$ cat config.mk
export PLATFORM = asap7
export DESIGN_NAME = axis_adc_avg_decim
export DESIGN_NICKNAME = d
export VERILOG_FILES = /design/src/rtl/axis_adc_avg_decim.sv
export SDC_FILE = /design/constraint.sdc
export NUM_CORES = 1
export LEC_CHECK = 0
export BUFFER_PORTS_ARGS = -buffer_cell BUFx2_ASAP7_75t_R
export CAP_MARGIN = 0
export CORE_MARGIN = 1
export CORE_UTILIZATION = 59
export CORNER = BC
export DETAILED_ROUTE_END_ITERATION = 6
export GPL_TIMING_DRIVEN = 0
export PLACE_DENSITY = 0.8
export REMOVE_ABC_BUFFERS = 1
export SLEW_MARGIN = 20
export SYNTH_ARGS = -nofsm -noshare
export SYNTH_HDL_FRONTEND = slang
export SYNTH_SLANG_ARGS = --single-unit
$ cat constraint.sdc
# times in ps, capacitances in fF
create_clock -name clk -period 280 [get_ports clk]
set_input_delay 14 -clock clk [delete_from_list [all_inputs] [get_ports clk]]
set_output_delay 14 -clock clk [all_outputs]
set_load 2 [all_outputs]
$ cat src/rtl/axis_adc_avg_decim.sv
// axis_adc_avg_decim: boxcar-averages 2**LOG2_AVG AXIS samples into one output, tlast every FRAME_LEN outputs.
// Define AXIS_ADC_AVG_ROUND_EN for round-half-up instead of truncation.
module axis_adc_avg_decim #(
  parameter int DATA_W    = 16,
  parameter int LOG2_AVG  = 3,
  parameter int FRAME_LEN = 256
) (
  input  logic              clk,
  input  logic              reset,
  input  logic [DATA_W-1:0] s_axis_tdata,
  input  logic              s_axis_tvalid,
  output logic              s_axis_tready,
  output logic [DATA_W-1:0] m_axis_tdata,
  output logic              m_axis_tvalid,
  input  logic              m_axis_tready,
  output logic              m_axis_tlast,
  output logic [15:0]       frame_count
);
  localparam int AW = DATA_W + LOG2_AVG;
  localparam int CW = (LOG2_AVG > 0) ? LOG2_AVG : 1;
  localparam logic [CW-1:0] CNT_MAX = CW'((1 << LOG2_AVG) - 1);
  localparam logic [15:0] IDX_MAX = 16'(FRAME_LEN - 1);
`ifdef AXIS_ADC_AVG_ROUND_EN
  localparam logic [AW-1:0] RND = AW'((1 << LOG2_AVG) >> 1);
`else
  localparam logic [AW-1:0] RND = '0;
`endif
  typedef enum logic {ACCUM, OUTPUT} state_t;
  state_t state_q, state_d;
  logic [AW-1:0] acc_q, acc_d, sum;
  logic [CW-1:0] cnt_q, cnt_d;
  logic [15:0] idx_q, idx_d, frames_q, frames_d;
  logic [DATA_W-1:0] data_q, data_d, avg;
  logic valid_q, valid_d, last_q, last_d, in_hs, out_hs, blk_done;
  always_ff @(posedge clk) begin
    if (reset) begin
      state_q  <= ACCUM;
      acc_q    <= '0;
      cnt_q    <= '0;
      idx_q    <= '0;
      frames_q <= '0;
      data_q   <= '0;
      valid_q  <= 1'b0;
      last_q   <= 1'b0;
    end else begin
      state_q  <= state_d;
      acc_q    <= acc_d;
      cnt_q    <= cnt_d;
      idx_q    <= idx_d;
      frames_q <= frames_d;
      data_q   <= data_d;
      valid_q  <= valid_d;
      last_q   <= last_d;
    end
  end
  // The full block sum always fits AW bits, even with the rounding bias added.
  always_comb begin
    in_hs    = (state_q == ACCUM) && s_axis_tvalid;
    out_hs   = valid_q && m_axis_tready;
    sum      = acc_q + AW'(s_axis_tdata) + RND;
    avg      = DATA_W'(sum >> LOG2_AVG);
    blk_done = in_hs && (cnt_q == CNT_MAX);
    state_d  = state_q;
    acc_d    = acc_q;
    cnt_d    = cnt_q;
    idx_d    = idx_q;
    frames_d = frames_q;
    data_d   = data_q;
    valid_d  = valid_q;
    last_d   = last_q;
    if (in_hs) begin
      acc_d = blk_done ? '0 : acc_q + AW'(s_axis_tdata);
      cnt_d = blk_done ? '0 : cnt_q + 1'b1;
    end
    if (blk_done) begin
      data_d  = avg;
      valid_d = 1'b1;
      last_d  = (idx_q == IDX_MAX);
      state_d = OUTPUT;
    end
    if (out_hs) begin
      valid_d  = 1'b0;
      last_d   = 1'b0;
      state_d  = ACCUM;
      idx_d    = last_q ? '0 : idx_q + 16'd1;
      frames_d = frames_q + 16'(last_q);
    end
  end
  assign s_axis_tready = (state_q == ACCUM);
  assign m_axis_tdata  = data_q;
  assign m_axis_tvalid = valid_q;
  assign m_axis_tlast  = last_q;
  assign frame_count   = frames_q;
endmodule

==> results of run 1 <==
-- layer usage --
layer | track usage [%] | part of all wire (%) | wire length (um)
M7 | 0 | 0 | 0
M6 | 0 | 0 | 0
M5 | 2.89 | 2.8 | 30
M4 | 2.55 | 7.7 | 82
M3 | 18.3 | 48 | 516
M2 | 20.5 | 41 | 438
-- what timing repair did --
action / in CTS / in global routing
setup endpoints to repair: 8 / 2
setup buffers: 0 / 1
gates cloned: 0 / 0
gates resized for setup: 3 / 0
hold endpoints to repair: 7 / 0
hold buffers: 5 / 0
-- metrics by stage --
step	cells	utilization (%)	setup WS (ps)	hold WS, ps
2_1_floorplan	455	-	11.1	8.73
3_3_place_gp	583	65.2	-24.6	39.7
6_report	604	67.1	7.53	2.19
5_1_grt	604	67.1	-0.116	0.298
3_5_place_dp	583	65.2	-24.2	40.0
4_1_cts	603	67.0	6.55	1.47
-- cell usage in the layout (no fill, tap or decap), drive strengths merged, types with 2 or more instances in the layout --
cell     n
AND2    42
AND3    34
AND4     6
AND5     4
AO21    10
AO22    14
AO221   11
AO32     7
AOI21    7
AOI211   4
BUF     73
DFFHQN  72
INV     62
MAJ      4
NAND2   28
NAND3    2
NOR2    21
NOR3     2
OA21    14
OA211   15
OA221    2
OAI21   13
OR2     15
OR3     18
OR4      7
OR5      2
XNOR2   31
XOR2     7
-- critical path, stage by stage (launching register included) --
cell	delay, ps
DFFHQNx1	45
INVx1	9
AND2x2	17
FAx1	21
INVx1	14
OA211x2	34
OA31x2	22
OA21x2	20
AO221x2	38
XNOR2x2	26
AO22x1	16
-- cells by family (layout without fill, tap and decap cells) --
| logic type | count (synthesis) | after routing |
|---|---|---|
| and+or+nand+nor | 181 | 181 |
| AOI/OAI and AO/OA | 99 | 99 |
| buffers and inverters | 75 | 135 |
| DFF | 72 | 72 |
| xor gates and xnor gates | 38 | 38 |
| adders and majority gates | 5 | 5 |
-- sequential cells by signal (all words and copies together), names as in the netlist --
name / flops
m_axis_tvalid: 1
m_axis_tlast: 1
acc_q: 19
m_axis_tdata: 16
frame_count: 16
cnt_q: 3
idx_q: 16
-- report_power, final --
group	leakage (nW)	switching, mW	internal [mW]
Clock	0.935	0.135	0.0922
Combinational	31.4	0.106	0.112
Sequential	11.8	0.0125	0.405
Total	44.2	0.253	0.609
-- area by class of cell --
class	instances	area, um^2	area share (%)
multi-input cells	323	35.8	53.2
flip-flops and latches	72	21.0	31.2
repair buffers	60	4.39	6.52
inverters	60	2.62	3.90
well taps	74	2.16	3.20
clock buffers	13	1.20	1.78
clock inverters	2	0.146	0.216
-- worst paths after layout --
check	from	end	slack, ps	depth (start not counted)
setup / recovery	acc_q[0]	m_axis_tdata[13]	8	10
hold / removal	s_axis_tvalid	acc_q[7]	2	4
setup reg to reg	acc_q[0]	m_axis_tdata[13]	8	10
hold reg to reg	m_axis_tdata[6]	m_axis_tdata[6]	42	1
-- synth_stat cells (6+ instances only) --
cell type  instances  area share (%)
OR3x1             15             2.2
OR4x1              6             1.0
OR2x2             15             2.2
DFFHQNx1          72              35
BUFx2             15             1.8
OA211x2           15             2.9
AO221x1           11             2.7
OAI21x1           13             2.5
INVx1             60             4.3
NAND2x1           28             4.1
AOI21x1            7             1.4
AO21x1            10             1.4
AO22x1            14             3.0
AO32x1             7             1.4
AND2x2            41             5.9
XNOR2x2           30             8.0
OA21x2            14             2.4
NOR2x1            21             3.0
AND3x1            34             4.9
AND4x1             6             1.0
XOR2x2             7             1.9
==> run metrics, run 1 <==
status finished clean; Setup TNS 0 ps; vias in the first global route 4174; critical path peak fanout 10; DR WL/cell 1.77 um; CP startpoint kind flip-flop; Top Ports 55; first-pass GRT wire length 1790 um; Area growth syn-to-layout 11.4%; Top FF cell, synth DFFHQNx1; via density per instance 6.96; Final Hold Viols 0; Synth Instances 470; #FFs+latches synth 72; CTS buffer count 9; post-synth cell types 36; adder-cell area share of the yosys netlist 1.21%; TritonRoute pass-1 iters 4; Lkg Pwr 44.2 nW; worst skew pair latency 46 ps; Arr. time, crit path 310 ps; Final Power 0.863 mW; final setup violating endpoints 0; Iteration-0 DRC Markers 102; Slew HR 40.2%; design area 67.3 um^2; VDD IR-drop max 4.90 mV; die area 147 um^2; gr ovfl total 0; Max Cap Viol 0; power per cell area 12800 nW/um^2; syn avg cell area 0.129 um^2; Hold WC Path Type input pin to flip-flop; drt drc 0; Initial Utilization 60.2%; CP required 318 ps; largest net degree at the start of global routing 41; HPWL after detailed placement 781 um; CTS sink cnt 72; Peak Freq 3670 MHz; Routed WL 1070 um; Worst Clk Skew 3.54 ps; Worst Setup Path Type flip-flop to flip-flop; H-tree Lvls 3; antenna-violating nets left 0; Tcrit/Tclk final 97.3%; DP Area 65.4 um^2; CP endpoint kind flip-flop; Final GP Congestion 0.554; Core Box Area 100 um^2; share of layout cells above drive strength 1 40.0%; Simple-Gate Fraction of Synth Area 27.5%; Clock Path Buffers 2; clock-pin slew on the worst setup and hold paths 25 ps; # fillers 532; gr usage total 9.06%; root buffer cell BUFx2; Slew Viols, Final 0; Post-Syn Area 60.4 um^2; async set-or-reset flop fraction in the synthesized netlist 0%; yosys warns 1; compound-cell area share of the yosys netlist 20.3%; Chip Height 12.1 um; std cell rows 37; sequential element share of the synthesized area 34.7%; largest family of logic cells by synthesized area simple AND/OR/NAND/NOR gates; Via Count 4201; post-route minimum period 272 ps; Worst-Margin Slew 191 ps; CTS tree built; post-synthesis xor/xnor area fraction 10.1%; fin nets 547; Antenna diodes 0; buffers added on ports 54; DIE WIDTH 12.1 um
Note: power is estimated with default switching activity, not from simulation.
==> run 2, diff against run 1 <==
- CORE_UTILIZATION: 59 -> 54
- PLACE_DENSITY: 0.8 -> 0.74
==> run 2 against run 1 <==
Global-route usage fell by 0.52 points. Clock power rose by 11%. Die area rose by 7.7%. Core utilization fell by 4.4 points. Power rose by 3.1%. Critical path depth did not move. Flip-flop and latch count did not move. Maximum frequency fell by 0.70%. Final cell count rose by 0.83%. Critical path type unchanged. Highest routed layer unchanged.
==> run metrics, run 2 (synthesis results as in run 1) <==
RSZ-0062 raised after global routing no; gr usage total 8.54% (-0.52 points); DIE WIDTH 12.6 um (+3.8%); critical path peak fanout 10 (unchanged); Clock Path Buffers 2 (unchanged); gr ovfl total 0 (unchanged); r2r endpoint m_axis_tdata[13]; antenna-violating nets left 0 (unchanged); DR WL/cell 1.80 um (+1.8%); H-tree Lvls 3 (unchanged); CP endpoint kind flip-flop; first-pass GRT wire length 1830 um (+2.1%); Worst Clk Skew 3.69 ps (+0.152 ps); VDD IR-drop max 5.56 mV (+14%); TritonRoute pass-1 iters 4 (unchanged); Area growth syn-to-layout 12.1%; max reg flops 19 (unchanged); Worst R2R Start acc_q[0]; CTS sink cnt 72 (unchanged); power per cell area 13100 nW/um^2 (+2.5%); largest register by flop count acc_q; design area 67.8 um^2 (+0.63%); Arr. time, crit path 315 ps (+4 ps); share of layout cells above drive strength 1 40.5% (+0.53 points); Worst Setup Path Type flip-flop to flip-flop; vias in the first global route 4211 (+0.89%); FF+latch area 21.0 um^2 (about the same); post-route minimum period 274 ps (+1.91 ps); reg2reg path depth 10 (unchanged); Worst-Margin Slew 197 ps (+5.13 ps); Initial Utilization 56.0% (-4.3 points); R2R setup slack 6 ps (-2 ps); multi-input logic area 35.8 um^2 (unchanged); worst skew pair latency 48 ps (+2 ps); die area 158 um^2 (+7.7%); Via Count 4300 (+2.4%); most common cell after layout, fill and taps aside BUFx2; final setup violating endpoints 0 (unchanged); Final Hold Viols 0 (unchanged); CP required 320 ps (+2 ps); Fin Hold WS 3.85 ps (+1.66 ps); std cell rows 38 (+2.7%); Hold Path Depth 3 (-1); Lkg Pwr 44.5 nW (+0.76%); CP startpoint kind flip-flop; drt drc 0 (unchanged); largest net degree at the start of global routing 41 (unchanged); root buffer cell BUFx2; Slew Viols, Final 0 (unchanged); Peak Freq 3640 MHz (-0.70%); CTS tree built; fin nets 549 (+0.37%); Top Ports 55 (unchanged); Routed WL 1100 um (+2.6%); Iteration-0 DRC Markers 85 (-17%); Max Cap Viol 0 (unchanged); clock-pin slew on the worst setup and hold paths 27 ps (about the same); Final Power 0.890 mW (+3.1%); Tcrit/Tclk final 98.0% (+0.68 points); Core Box Area 108 um^2 (+7.7%); Worst Hold End acc_q[7]; Critical path origin acc_q[0]; Chip Height 12.6 um (+3.8%); min-delay src reset; commonest non-fill, non-tap cells in the layout BUFx2 (72), DFFHQNx1 (71), INVx1 (60); Slew HR 38.6% (-1.6 points); # fillers 597 (+12%); buffers added on ports 54 (unchanged); via density per instance 7.06 (+1.5%); Hold WC Path Type input pin to flip-flop; CTS buffer count 9 (unchanged); DP Area 65.5 um^2 (about the same); Antenna diodes 0 (unchanged); status finished clean; Final GP Congestion 0.543 (-2.0%); HPWL after detailed placement 795 um (+1.7%)
==> run 2: how the worst max path moves through the flow <==
stage | to | slack, ps
floorplan | acc_q[16] | 11
finish | m_axis_tdata[13] | 6
global route | m_axis_tdata[13] | 0.09
detailed placement | m_axis_tdata[12] | -27
CTS | m_axis_tdata[13] | 6
global placement | m_axis_tdata[12] | -23
==> run 2: report_power, final <==
| part | internal [mW] | switching (mW) |
|---|---|---|
| registers | 0.405 | 0.0126 |
| clock network | 0.108 | 0.144 |
| logic | 0.113 | 0.107 |
==> run 2: critical path, stage by stage, from the launching register on <==
cell	delay [ps]
DFFHQNx1	46
INVx1	10
AND2x2	18
FAx1	21
INVx1	14
OA211x2	34
OA31x2	21
OA21x2	20
AO221x2	37
XNOR2x2	26
AO22x1	16
==> run 2: cell type report <==
| class | count | area share [%] |
|---|---|---|
| clock buffers | 13 | 1.87 |
| clock inverters | 3 | 0.409 |
| inverters | 60 | 3.87 |
| multi-input cells | 323 | 52.9 |
| flip-flops and latches | 72 | 31.0 |
| well taps | 76 | 3.27 |
| repair buffers | 62 | 6.69 |
==> run 2: per-stage QoR <==
stage / TNS (ps) / cells / utilization, % / setup slack, ps
finish: 0 / 609 / 62.7 / 5.62
global route: 0 / 609 / 62.7 / 0.0943
CTS: 0 / 608 / 62.6 / 5.76
detailed placement: -68.3 / 585 / 60.6 / -26.6
global placement: -38.7 / 585 / 60.6 / -22.5
floorplan: 0 / 455 / - / 11.1
==> run 2: repair_timing <==
action                                  in CTS  in global routing
gates resized for setup                      3                  1
setup buffers                                0                  1
endpoints found under the setup margin       9                  4
pin swaps                                    0                  1
hold endpoints to repair                     7                  0
gates cloned                                 0                  0
hold buffers                                 7                  0
==> run 2: per-layer routing <==
layer	wire length [um]	track usage, %	vias to the layer above
M3	545	17.5	227
M2	431	18.6	2311
M4	94	3.50	33
M5	26	2.01	0
M6	0	0	0
M1	-	-	1729
M7	0	0	-
==> run 3, diff against run 2 <==
- GPL_TIMING_DRIVEN: 0 -> unset
- PLACE_DENSITY: 0.74 -> 0.83
==> run 3 against run 2 <==
Register-to-register slack improved by 7 ps. Core utilization increased by 0.28 points. Flip-flop and latch count unchanged. Combinational power about the same. First-iteration DRC count increased by 18%. Largest cell class unchanged. Final area increased by 0.45%. Die area unchanged. Clock skew increased by 0.83 ps. Critical path type unchanged.
==> run metrics, run 3 (synthesis results as in run 1) <==
status finished clean; Slew HR 76.0% (+37 points); Slew Viols, Final 0 (unchanged); R2R setup slack 12 ps (+7 ps); Peak Freq 3740 MHz (+2.5%); die area 158 um^2 (unchanged); PnR worst setup slack 12.3 ps (+6.67 ps); CP endpoint m_axis_tdata[13]; # fillers 546 (-8.5%); pre-CTS setup slack 2.49 ps (+29.0 ps); post-route minimum period 268 ps (-6.67 ps); CTS tree built; HPWL after detailed placement 832 um (+4.7%); CTS buffer count 9 (unchanged); CTS sink cnt 72 (unchanged); Final Hold Viols 0 (unchanged); fin nets 553 (+0.73%); Critical path origin acc_q[0]; Max Cap Viol 0 (unchanged); Arr. time, crit path 307 ps (-7 ps); Worst Clk Skew 4.52 ps (+0.834 ps); first-pass GRT wire length 1840 um (+0.66%); RSZ-0062 raised after global routing no; post-CTS setup repair buffer count 0 (unchanged); via density per instance 7.14 (+1.1%); reg2reg path depth 10 (unchanged); Lkg Pwr 44.8 nW (+0.68%); Worst R2R Start acc_q[0]; Initial Utilization 56.0% (unchanged); Worst Setup Path Type flip-flop to flip-flop; worst skew pair latency 49 ps (about the same); clock-pin slew on the worst setup and hold paths 29 ps (+3 ps); Iteration-0 DRC Markers 100 (+18%); CP Buf/Inv Count 2 (unchanged); CP max-delay cell DFFHQNx1; DIE WIDTH 12.6 um (unchanged); root buffer cell BUFx2; Area growth syn-to-layout 12.6%; Clock Path Buffers 2 (unchanged); commonest non-fill, non-tap cells in the layout DFFHQNx1 (72), BUFx2 (70), INVx1 (60); CP endpoint kind flip-flop; cell count along the critical path 10 (unchanged); critical path peak fanout 10 (unchanged); gr ovfl total 0 (unchanged); TritonRoute pass-1 iters 4 (unchanged); final setup violating endpoints 0 (unchanged); largest net degree at the start of global routing 29 (-29%); peak per-stage delay on the critical path 42 ps (-4 ps); crit path cell chain INVx1, AND2x2, FAx1, INVx1, OA211x2, OA31x2, OA21x2, AO221x2, XNOR2x2, AO22x1; FF+latch area 21.0 um^2 (about the same); post-layout util 63.0% (+0.28 points); largest register by flop count acc_q; buffers added on ports 54 (unchanged); Top Ports 55 (unchanged); DR WL/cell 1.83 um (+1.8%); Antenna diodes 0 (unchanged); Core Box Area 108 um^2 (unchanged); vias in the first global route 4124 (-2.1%); CP startpoint kind flip-flop; Chip Height 12.6 um (unchanged); Hold WC Path Type input pin to flip-flop; critical path's top delay family compound AO/OA/AOI/OAI gates; gr usage total 8.67% (+0.12 points); most frequent CP cell INVx1; VDD IR-drop max 5.00 mV (-10%); drt drc 0 (unchanged); most common cell after layout, fill and taps aside DFFHQNx1; max reg flops 19 (unchanged); CP required 320 ps (about the same); Routed WL 1120 um (+2.5%); power per cell area 13200 nW/um^2 (+0.65%); Final GP Congestion 0.535 (-1.4%); share of layout cells above drive strength 1 40.6% (+0.071 points); std cell rows 38 (unchanged); Setup TNS 0 ps (unchanged); Tcrit/Tclk final 95.6% (-2.4 points); multi-input logic area 35.8 um^2 (-0.24%); H-tree Lvls 3 (unchanged); antenna-violating nets left 0 (unchanged); r2r endpoint m_axis_tdata[13]; Via Count 4376 (+1.8%); Worst-Margin Slew 76.9 ps (-120 ps)
[run 3: cell count changes in the layout (fill, tap and decap cells not counted), sizes merged]
cell / change
BUF: +4
[run 3: metrics by stage]
step / instances / hold slack [ps] / cell area (um^2) / power (mW)
finish: 613 / 3.40 / 68.1 / 0.900
global placement: 590 / 40.2 / 65.9 / 0.646
floorplan: 455 / 8.73 / 59.4 / 0.617
detailed placement: 590 / 40.3 / 65.9 / 0.648
global route: 613 / 0.457 / 68.1 / 0.922
CTS: 613 / 2.13 / 68.1 / 0.898
[run 3: worst reg2reg max path, delay by kind of cell (launching register included)]
kind	cells	stage delay (ps)
buffers and inverters	2	22
AOI/OAI and AO/OA	5	128
xor gates and xnor gates	1	28
and+or+nand+nor	1	17
DFF	1	42
adders and majority gates	1	22
[run 3: final cells by class]
class / instances / share of cell area [%]
Clock buffer: 13 / 1.99
Clock inverter: 3 / 0.364
Inverter: 60 / 3.86
Multi-Input combinational cell: 323 / 52.5
Sequential cell: 72 / 30.8
Tap cell: 76 / 3.26
Timing Repair Buffer: 66 / 7.17
[run 3: worst min-delay path by stage]
stage | start | end | slack (ps) | cells past startpoint
final | m_axis_tready | m_axis_tlast | 3 | 4
after global routing | m_axis_tready | m_axis_tlast | 0.5 | 4
after CTS | reset | acc_q[9] | 2 | 3
after detailed placement | m_axis_tdata[6] | m_axis_tdata[6] | 40 | 1
after global placement | s_axis_tvalid | acc_q[7] | 40 | 3
after floorplan | reset | acc_q[7] | 9 | 1
[run 3: timing repair]
item / in CTS / in global routing
hold buffers: 7 / 0
endpoints found under the setup margin: 0 / 4
hold endpoints to repair: 7 / 0
gates resized for setup: 0 / 1
[run 3: routing by layer]
| metal | GRT usage (%) | vias to the layer above | wire, um |
|---|---|---|---|
| M7 | 0 | - | 0 |
| M6 | 0 | 0 | 0 |
| M5 | 3.05 | 0 | 31 |
| M4 | 2.66 | 31 | 116 |
| M3 | 17.4 | 250 | 549 |
| M2 | 19.1 | 2358 | 426 |
| M1 | - | 1737 | - |
[run 3: power by group]
part           internal, mW  total (mW)  switching, mW
clock                 0.115       0.262          0.147
sequential            0.405       0.417         0.0122
combinational         0.113       0.221          0.107
total                 0.633       0.900          0.266
